## src/rtl/ram_arbiter_pkg.sv

```systemverilog
// Shared widths, owner encoding and pipeline-stage record for ram_arbiter.
// Imported by the picker, the bus interface and the top level.
package ram_arbiter_pkg;

  localparam int ADDRESS_WIDTH = 13;
  localparam int DATA_WIDTH = 64;
  localparam int MEMORY_WORDS = 6000;

  typedef enum logic {
    OWNER_0 = 1'b0,
    OWNER_1 = 1'b1
  } owner_t;

  typedef struct packed {
    logic   valid;
    owner_t owner;
    logic   write;
    logic   error;
  } stage_t;

  function automatic owner_t owner_of(input logic grant1);
    return grant1 ? OWNER_1 : OWNER_0;
  endfunction

endpackage

```

## src/rtl/ram_arbiter_if.sv

```systemverilog
// Two requester ports plus the single-port RAM connection of ram_arbiter.
// master = requesters and RAM side, slave = the arbiter.
interface ram_arbiter_if
  import ram_arbiter_pkg::*;
#(
  parameter int address_width = ADDRESS_WIDTH,
  parameter int data_width = DATA_WIDTH
);

  logic                     req0_valid;
  logic                     req0_ready;
  logic                     req0_write;
  logic [address_width-1:0] req0_address;
  logic [data_width-1:0]    req0_data;

  logic                     req1_valid;
  logic                     req1_ready;
  logic                     req1_write;
  logic [address_width-1:0] req1_address;
  logic [data_width-1:0]    req1_data;

  logic                     resp0_valid;
  logic [data_width-1:0]    resp0_data;
  logic                     resp0_error;

  logic                     resp1_valid;
  logic [data_width-1:0]    resp1_data;
  logic                     resp1_error;

  logic [address_width-1:0] ram_address;
  logic [data_width-1:0]    ram_in;
  logic                     ram_write;
  logic [data_width-1:0]    ram_out;

  modport master (
    output req0_valid, req0_write,
    output req0_address, req0_data,
    output req1_valid, req1_write,
    output req1_address, req1_data,
    output ram_out,
    input  req0_ready, req1_ready,
    input  resp0_valid, resp0_data,
    input  resp0_error,
    input  resp1_valid, resp1_data,
    input  resp1_error,
    input  ram_address, ram_in,
    input  ram_write
  );

  modport slave (
    input  req0_valid, req0_write,
    input  req0_address, req0_data,
    input  req1_valid, req1_write,
    input  req1_address, req1_data,
    input  ram_out,
    output req0_ready, req1_ready,
    output resp0_valid, resp0_data,
    output resp0_error,
    output resp1_valid, resp1_data,
    output resp1_error,
    output ram_address, ram_in,
    output ram_write
  );

endinterface

```

## src/rtl/ram_arbiter_round_robin_picker.sv

```systemverilog
// Two-input round-robin grant with a registered last_grant.
// Port 0 wins the first tie after reset.
module round_robin_picker
  import ram_arbiter_pkg::*;
(
  input  logic       clock,
  input  logic       reset,
  input  logic [1:0] valid,
  output logic [1:0] grant
);

  owner_t last_grant;

  always_comb begin
    grant = 2'b00;
    unique case (1'b1)
      reset: grant = 2'b00;
      (!reset && valid == 2'b11):
        grant = (last_grant == OWNER_1)
              ? 2'b01 : 2'b10;
      default: grant = valid;
    endcase
  end

  // Fairness only moves on an accept.
  always_ff @(posedge clock) begin
    if (reset) begin
      last_grant <= OWNER_1;
    end else if (|grant) begin
      last_grant <= owner_of(grant[1]);
    end
  end

endmodule

```

## src/rtl/ram_arbiter.sv

```systemverilog
// Round-robin two-port sequencer for a single-port synchronous RAM.
// Accept at N, RAM access at N+1, response pulse at N+2.
module ram_arbiter
  import ram_arbiter_pkg::*;
#(
  parameter int memory_words = MEMORY_WORDS,
  parameter int address_width = ADDRESS_WIDTH,
  parameter int data_width = DATA_WIDTH
)
(
  input logic clock,
  input logic reset,
  ram_arbiter_if.slave bus
);

  localparam logic [31:0] words = 32'(memory_words);

  logic [1:0] grant;
  logic       accept;

  logic                     sel_write;
  logic [address_width-1:0] sel_address;
  logic [data_width-1:0]    sel_data;
  logic                     sel_error;

  stage_t s1;
  stage_t s2;

  logic                  resp_live;
  logic [data_width-1:0] resp_data;

  round_robin_picker picker (
    .clock (clock),
    .reset (reset),
    .valid ({bus.req1_valid, bus.req0_valid}),
    .grant (grant)
  );

  assign accept = |grant;
  assign bus.req0_ready = grant[0];
  assign bus.req1_ready = grant[1];

  always_comb begin
    sel_write = bus.req0_write;
    sel_address = bus.req0_address;
    sel_data = bus.req0_data;
    if (grant[1]) begin
      sel_write = bus.req1_write;
      sel_address = bus.req1_address;
      sel_data = bus.req1_data;
    end
  end

  assign sel_error = 32'(sel_address) >= words;

  // Stage 1: register the accepted request and present it to the RAM.
  always_ff @(posedge clock) begin
    if (reset) begin
      s1 <= '0;
      bus.ram_address <= '0;
      bus.ram_in <= '0;
    end else begin
      s1.valid <= accept;
      s1.owner <= owner_of(grant[1]);
      s1.write <= sel_write & accept;
      s1.error <= sel_error & accept;
      if (accept) begin
        bus.ram_address <= sel_address;
        bus.ram_in <= sel_data;
      end
    end
  end

  // Reset also masks the stage-1 write so a dropped request never lands.
  assign bus.ram_write = s1.valid & s1.write
                       & ~s1.error & ~reset;

  // Stage 2: RAM data is now on ram_out.
  always_ff @(posedge clock) begin
    if (reset) begin
      s2 <= '0;
    end else begin
      s2 <= s1;
    end
  end

  assign resp_live = s2.valid & ~reset;
  assign resp_data = (s2.write | s2.error)
                   ? '0 : bus.ram_out;

  assign bus.resp0_valid = resp_live
                         & (s2.owner == OWNER_0);
  assign bus.resp1_valid = resp_live
                         & (s2.owner == OWNER_1);

  assign bus.resp0_data = bus.resp0_valid
                        ? resp_data : '0;
  assign bus.resp1_data = bus.resp1_valid
                        ? resp_data : '0;

  assign bus.resp0_error = bus.resp0_valid & s2.error;
  assign bus.resp1_error = bus.resp1_valid & s2.error;

endmodule

```

## src/flat_wrapper.sv

```systemverilog
// flat-port wrapper written by rule: the top's interface ports become plain ports
module ram_arbiter_flat import ram_arbiter_pkg::*;
#(
  parameter int memory_words = MEMORY_WORDS,
  parameter int address_width = ADDRESS_WIDTH,
  parameter int data_width = DATA_WIDTH
)
  (clock, reset, bus_req0_valid, bus_req0_write, bus_req0_address, bus_req0_data, bus_req1_valid, bus_req1_write, bus_req1_address, bus_req1_data, bus_ram_out, bus_req0_ready, bus_req1_ready, bus_resp0_valid, bus_resp0_data, bus_resp0_error, bus_resp1_valid, bus_resp1_data, bus_resp1_error, bus_ram_address, bus_ram_in, bus_ram_write);
  ram_arbiter_if #(.address_width(address_width), .data_width(data_width)) bus_i ();
  input logic clock;
  input logic reset;
  input wire logic [$bits(bus_i.req0_valid)-1:0] bus_req0_valid;
  input wire logic [$bits(bus_i.req0_write)-1:0] bus_req0_write;
  input wire logic [$bits(bus_i.req0_address)-1:0] bus_req0_address;
  input wire logic [$bits(bus_i.req0_data)-1:0] bus_req0_data;
  input wire logic [$bits(bus_i.req1_valid)-1:0] bus_req1_valid;
  input wire logic [$bits(bus_i.req1_write)-1:0] bus_req1_write;
  input wire logic [$bits(bus_i.req1_address)-1:0] bus_req1_address;
  input wire logic [$bits(bus_i.req1_data)-1:0] bus_req1_data;
  input wire logic [$bits(bus_i.ram_out)-1:0] bus_ram_out;
  output wire logic [$bits(bus_i.req0_ready)-1:0] bus_req0_ready;
  output wire logic [$bits(bus_i.req1_ready)-1:0] bus_req1_ready;
  output wire logic [$bits(bus_i.resp0_valid)-1:0] bus_resp0_valid;
  output wire logic [$bits(bus_i.resp0_data)-1:0] bus_resp0_data;
  output wire logic [$bits(bus_i.resp0_error)-1:0] bus_resp0_error;
  output wire logic [$bits(bus_i.resp1_valid)-1:0] bus_resp1_valid;
  output wire logic [$bits(bus_i.resp1_data)-1:0] bus_resp1_data;
  output wire logic [$bits(bus_i.resp1_error)-1:0] bus_resp1_error;
  output wire logic [$bits(bus_i.ram_address)-1:0] bus_ram_address;
  output wire logic [$bits(bus_i.ram_in)-1:0] bus_ram_in;
  output wire logic [$bits(bus_i.ram_write)-1:0] bus_ram_write;
  assign bus_i.req0_valid = bus_req0_valid;
  assign bus_i.req0_write = bus_req0_write;
  assign bus_i.req0_address = bus_req0_address;
  assign bus_i.req0_data = bus_req0_data;
  assign bus_i.req1_valid = bus_req1_valid;
  assign bus_i.req1_write = bus_req1_write;
  assign bus_i.req1_address = bus_req1_address;
  assign bus_i.req1_data = bus_req1_data;
  assign bus_i.ram_out = bus_ram_out;
  assign bus_req0_ready = bus_i.req0_ready;
  assign bus_req1_ready = bus_i.req1_ready;
  assign bus_resp0_valid = bus_i.resp0_valid;
  assign bus_resp0_data = bus_i.resp0_data;
  assign bus_resp0_error = bus_i.resp0_error;
  assign bus_resp1_valid = bus_i.resp1_valid;
  assign bus_resp1_data = bus_i.resp1_data;
  assign bus_resp1_error = bus_i.resp1_error;
  assign bus_ram_address = bus_i.ram_address;
  assign bus_ram_in = bus_i.ram_in;
  assign bus_ram_write = bus_i.ram_write;
  ram_arbiter #(.memory_words(memory_words), .address_width(address_width), .data_width(data_width)) u_core (.clock(clock), .reset(reset), .bus(bus_i));
endmodule
```

## config.mk

```make
export PLATFORM = ihp-sg13g2
export DESIGN_NAME = ram_arbiter_flat
export DESIGN_NICKNAME = d
export VERILOG_FILES = /design/src/rtl/ram_arbiter_pkg.sv /design/src/rtl/ram_arbiter_if.sv /design/src/rtl/ram_arbiter_round_robin_picker.sv /design/src/rtl/ram_arbiter.sv /design/src/flat_wrapper.sv
export SDC_FILE = /design/constraint.sdc
export NUM_CORES = 1
export LEC_CHECK = 0
export BUFFER_PORTS_ARGS = -buffer_cell sg13g2_buf_2
export CAP_MARGIN = 0
export CORE_UTILIZATION = 30
export CTS_CLUSTER_SIZE = 6
export DETAILED_ROUTE_END_ITERATION = 10
export SYNTH_ARGS = -nofsm -noshare
export SYNTH_HDL_FRONTEND = slang
export SYNTH_SLANG_ARGS = --single-unit
```

## constraint.sdc

```tcl
create_clock -name clock -period 1.6 [get_ports clock]
set_clock_uncertainty 0.2 [all_clocks]
set_input_delay 0.24 -clock clock [delete_from_list [all_inputs] [get_ports clock]]
set_output_delay 0.24 -clock clock [all_outputs]
set_load 0.01 [all_outputs]
```

==> flow_metrics.env, run 1 <==
export IMPL_clock_latency_ns=0.29
export IMPL_setup_viol=0
export IMPL_hold_path_class="in2reg"
export IMPL_intPower_uw=5210
export IMPL_tns_ns=0
export IMPL_switching_share_pct=20.0
export IMPL_antenna_cells=0
export IMPL_core_rowCount=47
export IMPL_slew_violations=0
export IMPL_dr_pass1_iters=5
export IMPL_grt_ovfl_total=0
export IMPL_hold_path_depth=4
export IMPL_ff2ff_setup_slack_ns=0.11
export IMPL_crit_required_ns=1.16
export IMPL_initial_core_util_pct=30.8
export IMPL_drtIter0Drc=484
export IMPL_regArea_mm2=0.00421
export IMPL_nFillCells=1882
export IMPL_drv_fanout=1
export IMPL_slew_headroom_pct=90.8
export IMPL_syn_area_per_cell_um2=14.1
export IMPL_ys_ff_latch=86
export IMPL_path_class="reg2out"
export IMPL_pwr_share_comb_pct=16.8
export IMPL_synthTopCellsByArea="dfrbpq_1 42%, o21ai_1 14%, nor2_1 9.9%"
export IMPL_placed_cells=1287
export IMPL_die_h_um=217
export IMPL_grt_max_degree=17
export IMPL_drc=0
export IMPL_violations="max-fanout violations"
export IMPL_clockBufferDepth=2
export IMPL_die_w_um=217
export IMPL_synth_area_leader_cell="dfrbpq_1"
export IMPL_io_buffers=435
export IMPL_multiInputGateArea_mm2=0.00477
export IMPL_leakage_uw=1.08
export IMPL_final_nets=1618
export IMPL_die_area_mm2=0.0470
export IMPL_tightest_slew_ns=0.230
export IMPL_io_pins=436
export IMPL_p_sw_uw=1310
export IMPL_num_vias=7383
export IMPL_p_clk_share_pct=34.3
export IMPL_numCtsBuffers=17
export IMPL_max_freq_mhz=659
export IMPL_end_kind="primary output"
export IMPL_clk_pin_slew_ns=0.03
export IMPL_synth_most_common_cell="o21ai_1"
export IMPL_synthFlopType="dfrbpq_1"
export IMPL_cts_sinks=86
export IMPL_rsz0062_at_grt="yes"
export IMPL_ys_types=25
export IMPL_place_hpwl_mm=31.7
export IMPL_grt_pass1_vias=7567
export IMPL_h_tree_depth=4
export IMPL_grt_antenna_before_repair=0
export IMPL_status="finished, violations left"
export IMPL_synth_common_cells="153 x o21ai_1, 135 x nor2_1, 86 x dfrbpq_1, 77 x a21oi_1, 75 x nand3b_1"
export IMPL_cts_tree="done"
export IMPL_grt_util_all_layers_pct=10.6
export IMPL_gp_congestion=0.680
export IMPL_reg2regPathDepth=8
export IMPL_hold_viol=0
export IMPL_ant_nets=0
export IMPL_synthDominantCellAreaShare_pct=42.5
export IMPL_cts_root_buf="buf_8"
export IMPL_area_growth_pct=71.7
export IMPL_cellPowerDensity_mw_per_mm2=383
export IMPL_worstPathArrival_ns=1.08
export IMPL_grt_pass1_wl_mm=56.4
export IMPL_final_cells=1402
export IMPL_core_area_mm2=0.0322
export IMPL_finalCritPeriodShare_pct=94.9
export IMPL_drt_wirelength_per_cell_um=27.6
export IMPL_tap_cells=0
export IMPL_synth_warnings=1
export IMPL_vias_per_cell=5.27
export IMPL_cp_max_fo=8
export IMPL_startpoint_type="flop"
export IMPL_drive_gt1_share_pct=36.3
export IMPL_sequentialPowerShare_pct=48.9
export IMPL_wirelength_mm=38.7
export IMPL_ir_drop_mv=11.9
export IMPL_min_period_ns=1.52
export IMPL_syn_area_mm2=0.00992
export IMPL_ys_seq_area_share_pct=42.5
export IMPL_drv_cap=0
export IMPL_synthCells=704
-- power by group through the flow --
stage,Clock (uW),Combinational (uW),Sequential [uW]
5_1_grt,2380,1200,3200
3_5_place_dp,0,938,3210
4_1_cts,2290,1070,3190
6_report,2230,1100,3190
3_3_place_gp,0,927,3210
2_1_floorplan,0,444,3230
-- cell usage in the layout, fill, tap and decap left out, drive strengths merged, types with 2 or more instances in the layout --
master / instances
a21oi: 77
nor2b: 4
o21ai: 153
nand3b: 75
tiehi: 86
nor2: 135
nor4: 2
inv: 21
a22oi: 2
buf: 595
nand2: 67
dlygate4sd3: 82
or2: 2
dfrbpq: 86
nand2b: 2
nand3: 8
and2: 3
-- final timing paths --
kind	startpoint	to
setup / recovery	u_core.s2[3]	bus_resp1_data[43]
hold reg to reg	u_core.s1[2]	u_core.s2[2]
hold / removal	bus_req0_data[50]	u_core.bus.ram_in[50]
setup reg to reg	u_core.picker.last_grant	u_core.s1[1]
-- final cells by class --
cell class	instances	area share, %
Sequential cell	86	24.7
Inverter	11	0.383
Timing Repair Buffer	660	38.5
Clock inverter	10	0.319
Tie cell	86	3.66
Clock buffer	17	4.40
Multi-Input combinational cell	532	28.0
-- flip-flops by register name, indices dropped and copies added (netlist names) --
signal                    cells
u_core.bus.ram_in            64
u_core.bus.ram_address       13
u_core.s1                     4
u_core.s2                     4
u_core.picker.last_grant      1
-- through the flow --
step	util, %	power (uW)	area, um^2	setup WS [ns]	hold WS [ns]
after detailed placement	45.7	4150	14700	-0.0485	0.0581
after floorplan	-	3670	10500	0.371	0.0452
after global placement	45.7	4140	14700	0.0799	0.0576
after global routing	52.9	6780	17000	-0.00641	0.00694
final	52.9	6520	17000	0.0818	0.0324
after CTS	52.5	6550	16900	0.00127	0.000848
-- worst max-delay path, stage by stage (launching register included) --
cell and delay, ns:
dfrbpq_1 0.17, nor2b_2 0.11, nand2_1 0.08, buf_2 0.12, buf_2 0.13, nor2_1 0.08, buf_2 0.10
-- cells by family (layout without fill, tap and decap cells) --
| group | Yosys count | in the layout | synth area share (%) |
|---|---|---|---|
| AND/OR/NAND/NOR | 298 | 298 | 26.4 |
| AO/OA/AOI/OAI | 233 | 233 | 21.4 |
| flip-flops | 86 | 86 | 42.5 |
| buffers and inverters | 85 | 698 | 9.54 |
| other | 1 | 86 | 0.0731 |
| multiplexers | 1 | 1 | 0.183 |
-- per-layer routing --
metal	vias to the layer above	routed length (um)	track usage [%]
Metal1	3757	-	-
Metal2	3431	19900	25.9
Metal3	195	17600	16.9
Metal4	0	1220	0.447
Metal5	-	0	0
-- what timing repair did --
action                     CTS  global route
setup endpoints to repair  105           120
setup buffers                1             5
pin swaps                    1             1
hold buffers                82             0
cloned                       0             0
gates resized for setup     12            28
hold endpoints to repair    80             0
Note: power is estimated with default switching activity, not from simulation.
==> run 2, diff against run 1 <==
--- a/config.mk
+++ b/config.mk
@@ -10,6 +10,7 @@
 export CORE_UTILIZATION = 30
 export CTS_CLUSTER_SIZE = 6
 export DETAILED_ROUTE_END_ITERATION = 10
+export PLACE_DENSITY_LB_ADDON = 0.12
 export SYNTH_ARGS = -nofsm -noshare
 export SYNTH_HDL_FRONTEND = slang
 export SYNTH_SLANG_ARGS = --single-unit
==> constraint.sdc (replaced) <==
create_clock -name clock -period 1.6 [get_ports clock]
set_clock_uncertainty 0.2 [all_clocks]
set_input_delay 0.32 -clock clock [delete_from_list [all_inputs] [get_ports clock]]
set_output_delay 0.32 -clock clock [all_outputs]
set_load 0.01 [all_outputs]
==> run 2 against run 1 <==
  * The flow finishes with violations (max-fanout violations, negative setup slack)
  * Final cell count down 5.8%
  * Non-clock buffer count down 81
  * First-iteration DRC count down 20%
  * Worst setup slack worse by 0.091 ns
  * Combinational power down 4%
  * Global-route usage down 0.13 points
  * Wire length down 0.73%
  * Critical path type unchanged
  * Largest power group unchanged
  * Highest routed layer unchanged
==> flow_metrics.env, run 2 (synthesized netlist as in run 1, its figures left out) <==
export IMPL_cellPowerDensity_mw_per_mm2=390
export IMPL_clk_pin_slew_ns=0.03
export IMPL_grt_antenna_before_repair=0
export IMPL_die_area_mm2=0.0470
export IMPL_grt_max_degree=17
export IMPL_cts_sinks=86
export IMPL_hold_path_class="in2reg"
export IMPL_tightest_slew_ns=0.189
export IMPL_end_kind="primary output"
export IMPL_clock_latency_ns=0.30
export IMPL_drt_wirelength_per_cell_um=29.1
export IMPL_ff2ff_setup_slack_ns=0.35
export IMPL_dr_pass1_iters=5
export IMPL_min_period_ns=1.61
export IMPL_slew_headroom_pct=92.5
export IMPL_numCtsBuffers=17
export IMPL_io_pins=436
export IMPL_wirelength_mm=38.4
export IMPL_cts_root_buf="buf_8"
export IMPL_die_w_um=217
export IMPL_max_freq_mhz=622
export IMPL_cp_max_fo=8
export IMPL_hold_viol=0
export IMPL_final_cells=1321
export IMPL_cts_tree="done"
export IMPL_setup_viol=5
export IMPL_ant_nets=0
export IMPL_core_rowCount=47
export IMPL_reg2regPathDepth=7
export IMPL_largest_register_ff_count=64
export IMPL_r2r_start="u_core.picker.last_grant"
export IMPL_rsz0062_at_grt="yes"
export IMPL_worstPathArrival_ns=1.09
export IMPL_h_tree_depth=4
export IMPL_hold_path_depth=3
export IMPL_grt_util_all_layers_pct=10.4
export IMPL_drv_fanout=1
export IMPL_dp_slack_ns=0.0360
export IMPL_drc=0
export IMPL_violations="max-fanout violations, negative setup slack"
export IMPL_startpoint_type="flop"
export IMPL_crit_required_ns=1.08
export IMPL_clockBufferDepth=2
export IMPL_slew_violations=0
export IMPL_grt_pass1_vias=7244
export IMPL_status="finished, violations left"
export IMPL_antenna_cells=0
export IMPL_rr_endpoint="u_core.bus.ram_in[43]"
export IMPL_placed_cells=1281
export IMPL_die_h_um=217
export IMPL_final_cell_mix="458 x buf_2, 153 x o21ai_1, 86 x tiehi"
export IMPL_gp_congestion=0.708
export IMPL_regMostFlops="u_core.bus.ram_in"
export IMPL_tap_cells=0
export IMPL_reg_largest_list="u_core.bus.ram_in (64), u_core.bus.ram_address (13)"
export IMPL_area_growth_pct=67.7
export IMPL_grt_pass1_wl_mm=54.5
export IMPL_core_area_mm2=0.0322
export IMPL_min_to="u_core.bus.ram_in[51]"
export IMPL_path_class="reg2out"
export IMPL_initial_core_util_pct=30.8
export IMPL_num_vias=6909
export IMPL_grt_ovfl_total=0
export IMPL_layout_commonest_cell="buf_2"
export IMPL_ir_drop_mv=11.6
export IMPL_vias_per_cell=5.23
export IMPL_io_buffers=435
export IMPL_min_from="bus_req1_data[51]"
export IMPL_finalCritPeriodShare_pct=101
export IMPL_setup_slack_ns=-0.00873
export IMPL_drv_cap=0
export IMPL_leakage_uw=1.10
export IMPL_place_hpwl_mm=32.2
export IMPL_drive_gt1_share_pct=46.3
export IMPL_final_nets=1537
export IMPL_drtIter0Drc=389
==> run 2: critical path, cell delays in order (launching register included) <==
cell and delay (ns):
dfrbpq_1 0.17, nor2b_2 0.10, nand2b_1 0.08, buf_8 0.10, buf_16 0.08, buf_16 0.08, nor2_1 0.07, buf_2 0.11
==> run 2: how the worst max path moves through the flow <==
| stage | from | to | slack (ns) | depth (start not counted) |
|---|---|---|---|---|
| after floorplan | reset | bus_resp1_data[24] | 0.21 | 6 |
| after global placement | bus_req0_valid | u_core.bus.ram_in[43] | 0.06 | 9 |
| after detailed placement | reset | bus_resp0_data[57] | 0.04 | 7 |
| after CTS | u_core.s2[0] | bus_resp1_data[56] | -0.04 | 7 |
| after global routing | u_core.s2[3] | bus_resp0_data[20] | -0.12 | 7 |
| final | u_core.s2[3] | bus_resp0_data[20] | -0.009 | 7 |
==> run 2: per-stage QoR <==
stage	util (%)	power (uW)	area, um^2	setup TNS (ns)	hold slack [ns]
floorplan	-	3670	10500	0	0.0452
detailed placement	46.0	4160	14800	0	0.0511
CTS	49.6	6490	16000	-1.13	0.000195
global placement	46.0	4160	14800	0	0.0502
global route	51.6	6760	16600	-7.86	0.00216
finish	51.6	6500	16600	-0.0177	0.0257
==> run 2: power breakdown <==
part	switching, uW	internal (uW)	total [uW]
registers	63.7	3120	3190
logic	525	539	1060
clock network	728	1510	2240
total	1320	5180	6500
==> run 2: what timing repair did <==
action,CTS,global route
hold endpoints to repair,9,2
hold buffers,9,2
setup buffers,1,1
pin swaps,0,27
endpoints found under the setup margin,127,129
gates resized for setup,37,112
==> run 2: final cells by class <==
cell class	count	area, um^2
Timing Repair Buffer	579	5860
Sequential cell	86	4210
Tie cell	86	624
Clock inverter	10	54.4
Fill cell	1940	15600
Multi-Input combinational cell	532	5070
Clock buffer	17	749
Inverter	11	65.3
==> run 2: per-layer routing <==
layer | vias up | wire length [um] | GRT usage [%] | part of all wire (%)
Metal2 | 3143 | 18800 | 23.8 | 49
Metal5 | - | 0 | 0 | 0
Metal3 | 165 | 18400 | 18.3 | 48
Metal4 | 0 | 1230 | 0.149 | 3.2
Metal1 | 3601 | - | - | -
==> run 3, diff against run 2 <==
--- a/config.mk
+++ b/config.mk
@@ -5,9 +5,10 @@
 export SDC_FILE = /design/constraint.sdc
 export NUM_CORES = 1
 export LEC_CHECK = 0
-export BUFFER_PORTS_ARGS = -buffer_cell sg13g2_buf_2
+export BUFFER_PORTS_ARGS = -buffer_cell sg13g2_buf_1
 export CAP_MARGIN = 0
-export CORE_UTILIZATION = 30
+export CORE_UTILIZATION = 44
+export CTS_BUF_LIST = sg13g2_buf_8 sg13g2_buf_16
 export CTS_CLUSTER_SIZE = 6
 export DETAILED_ROUTE_END_ITERATION = 10
 export PLACE_DENSITY_LB_ADDON = 0.12
==> run 3 against run 2 <==
  * The flow still finishes with violations (max-fanout violations, negative setup slack)
  * Utilization grew 20 points
  * Design area shrank 4.5%
  * Critical path type unchanged
  * Largest power group unchanged
  * Sequential share of layout area rose by 1.2 points
  * Highest routed layer is now Metal5
  * Clock power down 2%
  * Total power decreased by 2.3%
==> flow_metrics.env, run 3 (synthesized netlist as in run 1, its figures left out) <==
export IMPL_largest_register_ff_count=64
export IMPL_tightest_slew_ns=0.187
export IMPL_min_period_ns=1.66
export IMPL_grt_max_degree=17
export IMPL_place_hpwl_mm=29.5
export IMPL_max_freq_mhz=603
export IMPL_drv_fanout=1
export IMPL_gp_congestion=0.602
export IMPL_rsz0062_at_grt="yes"
export IMPL_grt_ovfl_total=0
export IMPL_drive_gt1_share_pct=21.8
export IMPL_num_vias=7263
export IMPL_reg_largest_list="u_core.bus.ram_in (64), u_core.bus.ram_address (13)"
export IMPL_core_rowCount=39
export IMPL_antenna_cells=0
export IMPL_die_h_um=185
export IMPL_io_pins=436
export IMPL_max_stage_delay_ns=0.18
export IMPL_drc=0
export IMPL_drv_cap=0
export IMPL_dp_slack_ns=-0.0366
export IMPL_crit_buf_inv=3
export IMPL_area_growth_pct=60.1
export IMPL_grt_pass1_vias=6721
export IMPL_die_area_mm2=0.0343
export IMPL_nFillCells=1030
export IMPL_grt_antenna_before_repair=0
export IMPL_crit_required_ns=1.08
export IMPL_tns_ns=-0.260
export IMPL_leakage_uw=0.510
export IMPL_setup_viol=16
export IMPL_wirelength_mm=37.8
export IMPL_final_cell_mix="400 x buf_1, 153 x o21ai_1, 132 x buf_2"
export IMPL_cts_root_buf="buf_8"
export IMPL_finalCritPeriodShare_pct=104
export IMPL_drtIter0Drc=607
export IMPL_hold_path_class="in2reg"
export IMPL_clk_pin_slew_ns=0.03
export IMPL_io_buffers=435
export IMPL_regArea_mm2=0.00421
export IMPL_regMostFlops="u_core.bus.ram_in"
export IMPL_worstPathArrival_ns=1.14
export IMPL_h_tree_depth=4
export IMPL_power_uw=6350
export IMPL_worstPathCellList="nor2_2 -> buf_2 -> buf_4 -> nand2_1 -> nor2_1 -> buf_1"
export IMPL_slowest_stage="dfrbpq_1"
export IMPL_clockBufferDepth=2
export IMPL_cts_sinks=86
export IMPL_core_area_mm2=0.0221
export IMPL_status="finished, violations left"
export IMPL_slew_violations=0
export IMPL_ir_drop_mv=7.99
export IMPL_dr_pass1_iters=5
export IMPL_cts_tree="done"
export IMPL_hold_viol=0
export IMPL_initial_core_util_pct=45.0
export IMPL_cpLargestDelayFamily="buffers and inverters"
export IMPL_cellPowerDensity_mw_per_mm2=400
export IMPL_clock_latency_ns=0.29
export IMPL_die_w_um=185
export IMPL_cp_max_fo=8
export IMPL_ant_nets=0
export IMPL_setup_slack_ns=-0.0581
export IMPL_final_nets=1530
export IMPL_grt_pass1_wl_mm=49.2
export IMPL_path_class="reg2out"
export IMPL_drt_wirelength_per_cell_um=28.8
export IMPL_metal4_usage_pct=0.0131
export IMPL_multiInputGateArea_mm2=0.00511
export IMPL_grt_util_all_layers_pct=12.8
export IMPL_startpoint_type="flop"
export IMPL_end_kind="primary output"
export IMPL_layout_commonest_cell="buf_1"
export IMPL_whs_ns=0.0228
export IMPL_numCtsBuffers=17
export IMPL_busiest_layer="Metal2"
export IMPL_vias_per_cell=5.53
export IMPL_metal3_usage_pct=20.3
export IMPL_slew_headroom_pct=92.5
export IMPL_grt_use_metal2_pct=31.9
export IMPL_tap_cells=0
export IMPL_violations="max-fanout violations, negative setup slack"
run 3: changes by cell type in the layout (fill, tap and decap cells not counted), sizes merged:
cell,delta
dlygate4sd3,-10
buf,+3
run 3: power by group:
group | switching (uW) | internal, uW | total (uW)
logic | 536 | 425 | 961
registers | 62.0 | 3120 | 3190
clock network | 688 | 1510 | 2200
total | 1290 | 5060 | 6350
run 3: final timing paths:
path                                 start                     to  slack [ns]  depth (start not counted)
setup / recovery              u_core.s2[0]     bus_resp1_data[48]       -0.06                          6
hold reg to reg               u_core.s1[2]           u_core.s2[2]        0.06                          1
hold / removal           bus_req1_data[39]  u_core.bus.ram_in[39]        0.02                          3
setup reg to reg  u_core.picker.last_grant   u_core.bus.ram_in[4]        0.26                          8
run 3: worst min-delay path, cell delays in order:
cell	delay, ns
buf_1	0.05
o21ai_1	0.09
a21oi_1	0.03
run 3: timing repair:
action,4_1_cts,5_1_grt
endpoints found under the hold margin,0,1
pin swaps,1,33
setup buffers,2,4
setup endpoints to repair,124,126
hold buffers,0,1
gates resized for setup,77,182
cloned,0,0
run 3: layout make-up:
class,instances,area share (%)
multi-input combinational,532,32.2
timing repair buffer,572,31.9
sequential,86,26.5
clock buffer,17,4.72
tie,86,3.93
inverter,11,0.411
clock inverter,10,0.343
run 3: routing by layer:
metal   up-vias  routed length, um
Metal1     3584                  -
Metal2     3311              18800
Metal3      358              16600
Metal4       10               2270
Metal5        -                134
run 3: through the flow:
| step | utilization, % | cell area [um^2] | std cells |
|---|---|---|---|
| finish | 72.0 | 15900 | 1314 |
| global placement | 63.4 | 14000 | 1277 |
| floorplan | - | 10500 | 789 |
| detailed placement | 63.5 | 14000 | 1280 |
| global route | 72.0 | 15900 | 1314 |
| CTS | 68.3 | 15100 | 1309 |
